### config.mk
export PLATFORM = asap7
export DESIGN_NAME = imul_var_lat_param
export DESIGN_NICKNAME = d
export VERILOG_FILES = /design/src/rtl/imul_pkg.sv /design/src/rtl/imul_ctz.sv /design/src/rtl/imul_var_lat_param.sv
export SDC_FILE = /design/constraint.sdc
export NUM_CORES = 1
export LEC_CHECK = 0
export ABC_CLOCK_PERIOD_IN_PS = 863
export BUFFER_PORTS_ARGS = -buffer_cell BUFx2_ASAP7_75t_R
export CAP_MARGIN = 20
export CELL_PAD_IN_SITES_DETAIL_PLACEMENT = 1
export CELL_PAD_IN_SITES_GLOBAL_PLACEMENT = 2
export CORE_UTILIZATION = 40
export CORNER = TC
export DETAILED_ROUTE_END_ITERATION = 16
export HOLD_SLACK_MARGIN = 10.0
export PLACE_DENSITY = 0.91
export SYNTH_ARGS = -nofsm -noshare
export SYNTH_HDL_FRONTEND = slang
export SYNTH_SLANG_ARGS = --single-unit
### constraint.sdc
# times in ps, capacitances in fF
create_clock -name clk -period 863 [get_ports clk]
set_clock_uncertainty 10 [all_clocks]
set_input_delay 172.6 -clock clk [delete_from_list [all_inputs] [get_ports clk]]
set_output_delay 172.6 -clock clk [all_outputs]
set_load 0.5 [all_outputs]
### src/rtl/imul_pkg.sv
// Shared types and constants for the variable-latency integer multiplier.
// Optional feature macro: IMUL_VAR_LAT_SIGNED_EN (signed operand support).
package imul_pkg;

  typedef enum logic [1:0] {
    IDLE = 2'd0,
    CALC = 2'd1,
    DONE = 2'd2
  } state_t;

  // Bit position of op_signed inside istream_msg for the default 32-bit build.
  localparam int IMUL_OP_SIGNED_BIT = 64;

  // Bit position of op_signed for any operand width: it sits above {a, b}.
  function automatic int op_signed_bit(input int nbits);
    return 2 * nbits;
  endfunction

endpackage

### src/rtl/imul_ctz.sv
// Lowest-set-bit priority encoder (count trailing zeros); zero input gives 0.
module imul_ctz
  import imul_pkg::*;
#(
  parameter int p_nbits = 32
) (
  input  logic [p_nbits-1:0]         in_i,
  output logic [$clog2(p_nbits)-1:0] ctz_o
);

  localparam int CW = $clog2(p_nbits);

  // Scan from the top down so the last hit is the lowest set bit.
  always_comb begin
    ctz_o = '0;
    for (int i = p_nbits - 1; i >= 0; i--) begin
      if (in_i[i]) ctz_o = CW'(i);
    end
  end

endmodule

### src/rtl/imul_var_lat_param.sv
// Variable-latency shift-add multiplier: one cycle per set bit of |b|.
// Optional feature macro: IMUL_VAR_LAT_SIGNED_EN (honour op_signed).
module imul_var_lat_param
  import imul_pkg::*;
#(
  parameter int p_nbits = 32
) (
  input  logic                   clk,
  input  logic                   reset,
  input  logic                   istream_val,
  output logic                   istream_rdy,
  input  logic [2*p_nbits:0]     istream_msg,
  output logic                   ostream_val,
  input  logic                   ostream_rdy,
  output logic [2*p_nbits-1:0]   ostream_msg
);

  localparam int CW    = $clog2(p_nbits);
  localparam int OPIDX = op_signed_bit(p_nbits);

  state_t state_q, state_d;

  logic                 loadEn;
  logic                 calcEn;
  logic [p_nbits-1:0]   aRaw, bRaw;
  logic [p_nbits-1:0]   aMag, bMag;
  logic                 signIn;
  logic [2*p_nbits-1:0] a_q, acc_q;
  logic [p_nbits-1:0]   b_q, bNext;
  logic                 bNextZero;
  logic [CW-1:0]        ctzB;

  assign aRaw = istream_msg[2*p_nbits-1:p_nbits];
  assign bRaw = istream_msg[p_nbits-1:0];

`ifdef IMUL_VAR_LAT_SIGNED_EN
  logic opSigned;
  logic sign_q;

  assign opSigned = istream_msg[OPIDX];
  // Negating the most negative value wraps to 2^(p_nbits-1), which is its true magnitude.
  assign aMag   = (opSigned && aRaw[p_nbits-1]) ? (~aRaw + p_nbits'(1)) : aRaw;
  assign bMag   = (opSigned && bRaw[p_nbits-1]) ? (~bRaw + p_nbits'(1)) : bRaw;
  assign signIn = opSigned & (aRaw[p_nbits-1] ^ bRaw[p_nbits-1]);
  assign ostream_msg = sign_q ? (~acc_q + (2*p_nbits)'(1)) : acc_q;
`else
  logic unused_op_signed;

  assign unused_op_signed = istream_msg[OPIDX];
  assign aMag        = aRaw;
  assign bMag        = bRaw;
  assign signIn      = 1'b0;
  assign ostream_msg = acc_q;
`endif

  imul_ctz #(.p_nbits(p_nbits)) u_ctz (
    .in_i  (b_q),
    .ctz_o (ctzB)
  );

  // Clearing the lowest set bit; CALC ends once nothing is left.
  assign bNext     = b_q & (b_q - p_nbits'(1));
  assign bNextZero = (bNext == '0);

  // Datapath: latch magnitudes on accept, then add one shifted copy of a per set bit of b.
  always_ff @(posedge clk) begin
    if (loadEn) begin
      a_q   <= {{p_nbits{1'b0}}, aMag};
      b_q   <= bMag;
      acc_q <= '0;
`ifdef IMUL_VAR_LAT_SIGNED_EN
      sign_q <= signIn;
`endif
    end else if (calcEn) begin
      if (b_q != '0) acc_q <= acc_q + (a_q << ctzB);
      b_q <= bNext;
    end
  end

  // Control state register; reset abandons any operation in flight.
  always_ff @(posedge clk) begin
    if (reset) state_q <= IDLE;
    else       state_q <= state_d;
  end

  // Next-state, handshakes and datapath enables.
  always_comb begin
    state_d     = state_q;
    loadEn      = 1'b0;
    calcEn      = 1'b0;
    istream_rdy = 1'b0;
    ostream_val = 1'b0;
    case (state_q)
      IDLE: begin
        istream_rdy = !reset;
        if (istream_val && !reset) begin
          loadEn  = 1'b1;
          state_d = CALC;
        end
      end
      CALC: begin
        calcEn = 1'b1;
        if (bNextZero) state_d = DONE;
      end
      DONE: begin
        ostream_val = !reset;
        if (ostream_rdy) state_d = IDLE;
      end
      default: state_d = IDLE;
    endcase
  end

endmodule

==> results of run 1 <==
## logic make-up (layout without fill, tap and decap cells)
kind of cell | Yosys count | after routing | share of synthesized area (%)
flops | 130 | 130 | 16.14
fa+ha+maj | 56 | 56 | 3.128
xor+xnor | 98 | 98 | 6.703
buf+inv | 256 | 308 | 6.883
compound gates | 731 | 731 | 35.97
simple gates | 798 | 798 | 31.18
## per-layer routing
metal  global-route usage, %  part of all wire [%]
M7                         0                 0.014
M5                     2.395                   2.1
M6                         0                     0
M3                     23.98                    48
M4                     3.243                    11
M2                     28.31                    39
## area by class of cell
| cell class | count | area [um2] |
|---|---|---|
| inverter | 112 | 4.899 |
| clock buffer | 21 | 6.051 |
| multi-input combinational | 1683 | 180.9 |
| tap | 178 | 5.190 |
| fill | 3802 | 331.6 |
| clock inverter | 11 | 2.158 |
| sequential | 130 | 37.91 |
| timing repair buffer | 164 | 12.70 |
## Yosys cell counts (2+ instances only)
library cell / instances / share of area, %
INVx1: 112 / 2.1
NOR2x1: 59 / 2.2
AO21x1: 169 / 6.3
XOR2x2: 12 / 0.82
AO22x1: 6 / 0.34
MAJx2: 56 / 3.1
AO221x1: 17 / 1.1
NAND2x1: 73 / 2.7
DFFHQNx1: 130 / 16
NAND2x2: 3 / 0.19
AO211x2: 7 / 0.70
AO32x1: 27 / 1.3
OAI22x1: 7 / 0.43
NOR3x1: 8 / 0.55
AND3x2: 3 / 0.13
OAI21x1: 87 / 4.3
OR2x2: 79 / 2.9
XNOR2x1: 2 / 0.15
AOI21x1: 38 / 1.9
OA33x2: 14 / 0.87
XNOR2x2: 84 / 5.7
OR3x1: 202 / 7.5
OR4x1: 52 / 2.3
AOI211x1: 13 / 0.97
OA222x2: 7 / 0.52
NAND3x1: 8 / 0.55
AND4x1: 25 / 1.1
OA21x2: 239 / 10
AND2x4: 2 / 0.12
OA211x2: 42 / 2.1
BUFx6f: 4 / 0.25
AOI22x1: 2 / 0.12
AO31x2: 5 / 0.50
OA31x2: 32 / 3.0
BUFx2: 122 / 3.8
AND3x1: 151 / 5.6
OR5x1: 17 / 0.84
AO33x2: 5 / 0.31
AND5x1: 7 / 0.35
OA22x2: 12 / 0.74
BUFx3: 15 / 0.56
AND2x2: 108 / 4.0
## registers in the layout, summed over array words and instances (netlist names)
signal	flops
ostream_msg	64
a_q	32
b_q	32
state_q	2
## worst paths after layout
check / start / end / slack (ps) / cells after the start
max: b_q[10]$_DFFE_PP_ / ostream_msg[57]$_SDFFE_PP0P_ / 14 / 20
min: b_q[29]$_DFFE_PP_ / b_q[29]$_DFFE_PP_ / 59 / 1
max reg2reg: b_q[10]$_DFFE_PP_ / ostream_msg[57]$_SDFFE_PP0P_ / 14 / 20
min reg2reg: b_q[29]$_DFFE_PP_ / b_q[29]$_DFFE_PP_ / 59 / 1
## per-stage QoR
stage	area [um2]	util, %	cells
detailed placement	241.6	41.55	2267
finish	249.8	42.96	2299
global route	249.8	42.96	2299
global placement	241.6	41.55	2267
floorplan	234.9	-	2069
CTS	249.8	42.96	2299
## power by group
group          leakage (nW)  internal (W)  switching (W)  total, W
combinational           188      0.000759       0.000773   0.00153
sequential             29.5      0.000263      0.0000896  0.000352
clock                  11.2      0.000158       0.000105  0.000262
total                   229       0.00118       0.000967   0.00215
==> flow_summary_export.csv, run 1 <==
group,metric,value,unit
worst_setup_path,cp_top_family,"simple AND/OR/NAND/NOR gates",
placement,port_buffers,133,
layout,n_antenna_cell,0,
logic_synthesis,ys_async_sr_fraction,0,%
drt,dr_wl_m3,3413,um
die,io_pins,135,
drt,wl_m2,2736,um
clocking,cts_resized,0,
timing,layout_min_cycle_time,848.6,ps
layout,final_common_cell,"OA21x2",
drt,dr_wl_m4,755,um
clocking,cts_setup_buffers,0,
worst_setup_path,worst-path-max-fanout,13,
die,die_w,26.23,um
worst_setup_path,crit_type,"reg2reg",
die,fp.coreArea,581.3,um2
logic_synthesis,ys_seq_elements,130,
drt,first_pass_iters,4,
clocking,cts_tree,"done",
logic_synthesis,synth_flop_cell,"DFFHQNx1",
clocking,htree_levels,4,
grt,grt_usage,11.95,%
grt,overflow,0,
pwr,powerDensity,8596,mW/mm2
placement,dp_hpwl,5595,um
timing,hold_violations,0,
worst_setup_path,arrival,913,ps
clocking,cts_buffers,17,
grt,grt_pass1_vias,18770,
worst_setup_path,cpMaxStageDelayCell,"DFFHQNx1",
clocking,root_buffer,"BUFx8",
die,die-area,688.2,um2
timing,setup_viol,0,
drt,wire_per_inst,3.070,um
worst_setup_path,critPathMaxStageDelay,74,ps
pwr,irDropWorstVdd,0.002986,V
die,die_y,26.23,um
worst_setup_path,worst_ep_required_time,928,ps
logic_synthesis,synth_nets,2138,
timing,min_period_over_period,98.33,%
grt,grt_pass1_wl,10520,um
logic_synthesis,yosysUniqueCellTypes,48,
drt,wl,7058,um
clocking,clock_latency,86,ps
layout,final_nets,2177,
hold_path,hp-class,"reg2reg",
timing,slew-limit-headroom,29.04,%
pwr,power,0.002147,W
die,initial_core_util,40.41,%
logic_synthesis,synth_seq_area_share,16.14,%
drt,first_iter_violations,425,
worst_setup_path,endpoint_kind,"flop",
drt,drtAntennaViolNets,0,
layout,area_growth,6.318,%
placement,place_ws,30.44,ps
layout,final_cell_mix,"239 x OA21x2, 202 x OR3x1, 168 x AO21x1",
timing,setup_tns,0,ps
timing,clock.fmax,1.178,GHz
run,drv_cap,0,
clocking,ctsHoldBuffers,0,
placement,globalplace.congestion,0.6343,
clocking,cts_num_sinks,130,
status,outcome,"finished, final reports clean",
timing,drv_slew,0,
worst_setup_path,crit_buf_inv,0,
drt,drc_errors,0,
worst_setup_path,critPathLaunchType,"flop",
clocking,clk_pin_slew,15,ps
logic_synthesis,netlist_area,234.9,um2
logic_synthesis,avgSynthCellArea,0.1135,um2
grt,grt_max_degree,70,
timing,setup_slack,14.44,ps
die,rows,89,
timing,worstMarginPinSlew,227.1,ps
layout,drive_gt1_share,42.86,%
drt,vias,20870,
timing,hold_ws,59.20,ps
drt,via_per_inst,9.078,
timing,rsz0062_at_grt,"no",
clocking,cts.path.max_buffers,2,
logic_synthesis,yosys_warnings,1,
worst_setup_path,path_cells,"AND4x1 -> AO32x1 -> OR3x1 -> OAI21x1 -> NAND2x1 -> NAND2x1 -> OA33x2 -> AO21x1 -> OA211x2 -> OR4x1 -> OR4x1 -> OA211x2 -> OA21x2 -> OR4x1 -> AO31x2 -> AO21x1 -> NAND2x1 -> AO221x1 -> XNOR2x2 -> AND2x2",
logic_synthesis,synth_cells,2069,
pwr,p_leak,228.5,nW
Power figures use the tool's default switching activity.
==> run 2: changes to the inputs <==
--- a/config.mk
+++ b/config.mk
@@ -15,6 +15,7 @@
 export DETAILED_ROUTE_END_ITERATION = 16
 export HOLD_SLACK_MARGIN = 10.0
 export PLACE_DENSITY = 0.91
+export RECOVER_POWER = 50
 export SYNTH_ARGS = -nofsm -noshare
 export SYNTH_HDL_FRONTEND = slang
 export SYNTH_SLANG_ARGS = --single-unit
==> run 2 against run 1 <==
Against the previous run: power hardly changed; register-to-register slack hardly changed; utilization hardly changed; hold slack hardly changed; sequential power hardly changed.
==> flow_summary_export.csv, run 2 (synthesis gave the netlist of run 1 again) <==
group,metric,value,unit
status,outcome,"finished, final reports clean",
timing,min_period_over_period,98.38,%
die,die_w,26.23,um
hold_path,hp-class,"reg2reg",
layout,area_growth,6.293,%
placement,dp_hpwl,5595,um
timing,setup_slack,13.98,ps
timing,layout_min_cycle_time,849.0,ps
placement,place_ws,30.44,ps
worst_setup_path,cp_top_family,"simple AND/OR/NAND/NOR gates",
pwr,powerDensity,8599,mW/mm2
die,initial_core_util,40.41,%
worst_setup_path,worstSetupPathDepth,20,
clocking,cts_buffers,17,
timing,hold_violations,0,
worst_setup_path,endpoint_kind,"flop",
worst_setup_path,critPathLaunchType,"flop",
timing,setup_viol,0,
clocking,cts_tree,"done",
placement,placed_area,241.6,um2
timing,drv_slew,0,
run,drv_cap,0,
drt,first_pass_iters,4,
timing,worstMarginPinSlew,309.2,ps
worst_setup_path,crit_type,"reg2reg",
worst_setup_path,crit_buf_inv,0,
layout,largest_reg_flops,64,
pwr,irDropWorstVdd,0.002992,V
placement,globalplace.congestion,0.6343,
worst_setup_path,arrival,913,ps
grt,grt_pass1_vias,18770,
worst_setup_path,critPathMaxStageDelay,74,ps
worst_setup_path,path_cells,"AND4x1 -> AO32x1 -> OR3x1 -> OAI21x1 -> NAND2x1 -> NAND2x1 -> OA33x2 -> AO21x1 -> OA211x2 -> OR4x1 -> OR4x1 -> OA211x2 -> OA21x2 -> OR4x1 -> AO31x2 -> AO21x1 -> NAND2x1 -> AO221x1 -> XNOR2x2 -> AND2x2",
layout,final_common_cell,"OA21x2",
layout,final_cell_mix,"239 x OA21x2, 202 x OR3x1, 168 x AO21x1",
layout,final_nets,2177,
drt,vias,20870,
timing,rsz0062_at_grt,"no",
clocking,root_buffer,"BUFx8",
die,die_y,26.23,um
drt,via_per_inst,9.076,
worst_setup_path,r2r_cells,20,
grt,grt_usage,11.95,%
die,io_pins,135,
clocking,cts_num_sinks,130,
grt,overflow,0,
placement,port_buffers,133,
drt,drc_errors,0,
clocking,cts_setup_buffers,0,
worst_setup_path,worst-path-max-fanout,13,
grt,grt_pass1_wl,10520,um
drt,wire_per_inst,3.069,um
drt,first_iter_violations,425,
clocking,clock_latency,86,ps
drt,wl,7056,um
layout,n_antenna_cell,0,
clocking,cts_resized,0,
placement,placed_cells,2267,
clocking,cts.path.max_buffers,2,
layout,drive_gt1_share,42.86,%
layout,stdcell_area,249.7,um2
pwr,p_leak,228.4,nW
layout,finalNonFillerCells,2299,
timing,slew-limit-headroom,3.379,%
clocking,htree_levels,4,
timing,clock.fmax,1.178,GHz
clocking,ctsHoldBuffers,0,
drt,drtAntennaViolNets,0,
worst_setup_path,cpMaxStageDelayCell,"DFFHQNx1",
grt,grt_max_degree,70,
layout,post-route-util,42.96,%
clocking,clk_pin_slew,15,ps
hold_path,hold_depth,1,
timing,setup_tns,0,ps
worst_setup_path,worst_ep_required_time,927,ps
die,die-area,688.2,um2
die,rows,89,
die,fp.coreArea,581.3,um2
[run 2: changes by cell type in the layout (fill, tap and decap cells not counted)]
cell,delta
BUFx2,+4
BUFx3,-4
[run 2: through the flow]
step                      hold slack [ps]  power [W]
after floorplan                     53.88   0.001675
after global placement              57.61   0.001851
after detailed placement            58.24   0.001871
after CTS                           58.80   0.002135
after global routing                61.33   0.002215
final                               59.20   0.002147
[run 2: layout make-up]
type	count	area, um2
multi-input cells	1683	180.9
inverters	112	4.899
flip-flops and latches	130	37.91
repair buffers	164	12.64
well taps	178	5.190
clock inverters	11	2.158
clock buffers	21	6.051
fillers	3802	331.6
[run 2: path summary, 6_finish.rpt]
path | start | end | slack, ps
worst max-delay path | b_q[10]$_DFFE_PP_ | ostream_msg[57]$_SDFFE_PP0P_ | 14
worst min-delay path | b_q[29]$_DFFE_PP_ | b_q[29]$_DFFE_PP_ | 59
worst max register to register | b_q[10]$_DFFE_PP_ | ostream_msg[57]$_SDFFE_PP0P_ | 14
worst min register to register | b_q[29]$_DFFE_PP_ | b_q[29]$_DFFE_PP_ | 59
[run 2: routing by layer]
metal | track usage, % | wire length [um] | share of wire [%] | vias up
M4 | 3.243 | 754 | 11 | 137
M7 | 0 | 1 | 0.014 | -
M1 | - | - | - | 7716
M2 | 28.31 | 2735 | 39 | 11590
M6 | 0 | 0 | 0 | 2
M5 | 2.395 | 151 | 2.1 | 4
M3 | 23.98 | 3413 | 48 | 1416
[run 2: worst reg2reg max path, stage by stage (launching register included)]
cell and delay, ps:
DFFHQNx1 74, AND4x1 44, AO32x1 29, OR3x1 22, OAI21x1 21, NAND2x1 60
NAND2x1 59, OA33x2 71, AO21x1 31, OA211x2 41, OR4x1 50, OR4x1 44
OA211x2 33, OA21x2 22, OR4x1 46, AO31x2 29, AO21x1 36, NAND2x1 27
AO221x1 35, XNOR2x2 36, AND2x2 19
[run 2: power breakdown]
part | leakage [nW] | switching [W] | total [W] | internal (W)
clock network | 11.2 | 0.000105 | 0.000262 | 0.000158
registers | 29.5 | 0.0000896 | 0.000352 | 0.000263
logic | 188 | 0.000773 | 0.00153 | 0.000759
total | 228 | 0.000967 | 0.00215 | 0.00118
==> run 3: changes to the inputs <==
--- a/config.mk
+++ b/config.mk
@@ -6,13 +6,13 @@
 export NUM_CORES = 1
 export LEC_CHECK = 0
 export ABC_CLOCK_PERIOD_IN_PS = 863
-export BUFFER_PORTS_ARGS = -buffer_cell BUFx2_ASAP7_75t_R
 export CAP_MARGIN = 20
 export CELL_PAD_IN_SITES_DETAIL_PLACEMENT = 1
 export CELL_PAD_IN_SITES_GLOBAL_PLACEMENT = 2
-export CORE_UTILIZATION = 40
+export CORE_UTILIZATION = 42
 export CORNER = TC
 export DETAILED_ROUTE_END_ITERATION = 16
+export DONT_BUFFER_PORTS = 1
 export HOLD_SLACK_MARGIN = 10.0
 export PLACE_DENSITY = 0.91
 export RECOVER_POWER = 50
==> run 3 against run 2 <==
Against the previous run: the run now ends with slew limit unresolved; first-iteration DRC count is 16% higher; die area shrank 4.4%; hold slack got worse by 3.4 ps.
==> flow_summary_export.csv, run 3 (synthesis gave the netlist of run 1 again) <==
group,metric,value,unit
clocking,clk_pin_slew,17,ps
pwr,p_leak,218.7,nW
pwr,irDropWorstVdd,0.002777,V
clocking,root_buffer,"BUFx8",
pwr,power_frac_comb,70.5,%
die,rows,87,
timing,setup_viol,0,
grt,grt_usage,12.36,%
worst_setup_path,r2r_start,"b_q[19]$_DFFE_PP_",
grt,grt_pass1_vias,18190,
die,io_pins,135,
layout,n_antenna_cell,0,
worst_setup_path,critPathLaunchType,"flop",
pwr,p_sw,0.0009610,W
timing,slew-limit-headroom,-7.183,%
worst_setup_path,critPathLaunch,"b_q[19]$_DFFE_PP_",
clocking,ctsHoldBuffers,0,
hold_path,holdCritStartpoint,"reset",
placement,port_buffers,0,
timing,setup_slack,14.88,ps
clocking,cts_num_sinks,130,
clocking,clock_latency,100,ps
layout,largest_reg_flops,64,
timing,rsz0062_at_grt,"no",
pwr,sequentialPowerShare,16.6,%
pwr,clock_power_share,13.0,%
die,initial_core_util,42.38,%
drt,vias,20400,
worst_setup_path,endpoint_kind,"flop",
drt,first_pass_iters,4,
drt,first_iter_violations,493,
grt,grt_pass1_wl,10370,um
status,outcome,"finished with violations",
layout,area_growth,2.439,%
run,drv_cap,0,
clocking,cts_setup_buffers,0,
worst_setup_path,worst-path-max-fanout,25,
die,die_y,25.65,um
worst_setup_path,arrival,903,ps
clocking,cts.path.max_buffers,2,
timing,hold_violations,0,
status,violations,"slew limit",
worst_setup_path,rr_endpoint,"ostream_msg[51]$_SDFFE_PP0P_",
drt,wl,6998,um
layout,final_nets,2045,
drt,via_per_inst,9.432,
grt,grt_max_degree,71,
worst_setup_path,worst_ep_required_time,918,ps
worst_setup_path,rrSetupSlack,15,ps
worst_setup_path,r2r_cells,21,
layout,post-route-util,43.42,%
placement,globalplace.congestion,0.6553,
layout,stdcell_area,240.7,um2
die,die_w,25.65,um
clocking,htree_levels,4,
die,fp.coreArea,554.3,um2
layout,drive_gt1_share,39.17,%
timing,clock.fmax,1.179,GHz
timing,hold_ws,55.81,ps
timing,worstMarginPinSlew,343.0,ps
die,die-area,657.9,um2
layout,final_common_cell,"OA21x2",
hold_path,hp-class,"in2reg",
placement,place_ws,33.56,ps
pwr,intPower,0.001164,W
grt,overflow,0,
pwr,powerDensity,8831,mW/mm2
clocking,cts_buffers,17,
worst_setup_path,crit_type,"reg2reg",
placement,placed_area,232.0,um2
timing,layout_min_cycle_time,848.1,ps
drt,wire_per_inst,3.235,um
clocking,cts_resized,0,
clocking,cts_tree,"done",
pwr,netSwitchingFraction,45.22,%
layout,final_cell_mix,"239 x OA21x2, 202 x OR3x1, 168 x AO21x1",
drt,drtAntennaViolNets,0,
drt,drc_errors,0,
timing,min_period_over_period,98.28,%
timing,setup_tns,0,ps
timing,drv_slew,65,
worst_setup_path,endpoint,"ostream_msg[51]$_SDFFE_PP0P_",
placement,dp_hpwl,5544,um
[run 3: through the flow]
step	std cells	power [W]
2_1_floorplan	2069	0.001675
3_3_place_gp	2131	0.001814
3_5_place_dp	2131	0.001836
4_1_cts	2163	0.002112
5_1_grt	2163	0.002190
6_report	2163	0.002125
[run 3: cell type report]
class	instances	area, um2
Multi-Input combinational cell	1683	180.9
Timing Repair Buffer	32	3.047
Clock buffer	20	6.299
Sequential cell	130	37.91
Clock inverter	12	2.493
Tap cell	174	5.074
Fill cell	3592	313.7
Inverter	112	4.899
[run 3: metal layers]
metal / wire length, um / vias to the layer above / global-route usage [%] / part of all wire (%)
M5: 166 / 2 / 2.442 / 2.4
M7: 0 / - / 0 / 0
M1: - / 7454 / - / -
M4: 868 / 153 / 4.458 / 12
M3: 3335 / 1470 / 24.56 / 48
M6: 0 / 0 / 0 / 0
M2: 2626 / 11320 / 28.52 / 38
[run 3: how the worst min path moves through the flow]
stage          slack [ps]                           to  cells past startpoint
4_1_cts                60  ostream_msg[2]$_SDFFE_PP0P_                      2
3_3_place_gp           58  ostream_msg[2]$_SDFFE_PP0P_                      2
5_1_grt                56      state_q[1]$_SDFFE_PP0P_                      1
3_5_place_dp           59  ostream_msg[2]$_SDFFE_PP0P_                      2
6_report               56      state_q[1]$_SDFFE_PP0P_                      1
2_1_floorplan          54  ostream_msg[8]$_SDFFE_PP0P_                      1
[run 3: critical path: stages (launching register included)]
cell and delay, ps:
DFFHQNx1 80, NAND3x1 14, AO221x1 33, AO21x1 23, AO21x1 26, AO21x1 54
BUFx6f 41, AND3x1 34, OA21x2 29, OR4x1 59, OA211x2 50, OA21x2 37
OR4x1 50, OR3x1 38, OR2x2 27, OR3x1 29, OA21x2 34, OA21x2 33
OR3x1 35, AND4x1 24, AOI21x1 12, OA211x2 26
[run 3: power groups by stage]
stage	registers [W]	logic, W	clock network (W)
finish	0.000352	0.00150	0.000275
global route	0.000358	0.00155	0.000284
CTS	0.000352	0.00148	0.000277
detailed placement	0.000357	0.00148	0
global placement	0.000355	0.00146	0
floorplan	0.000311	0.00136	0
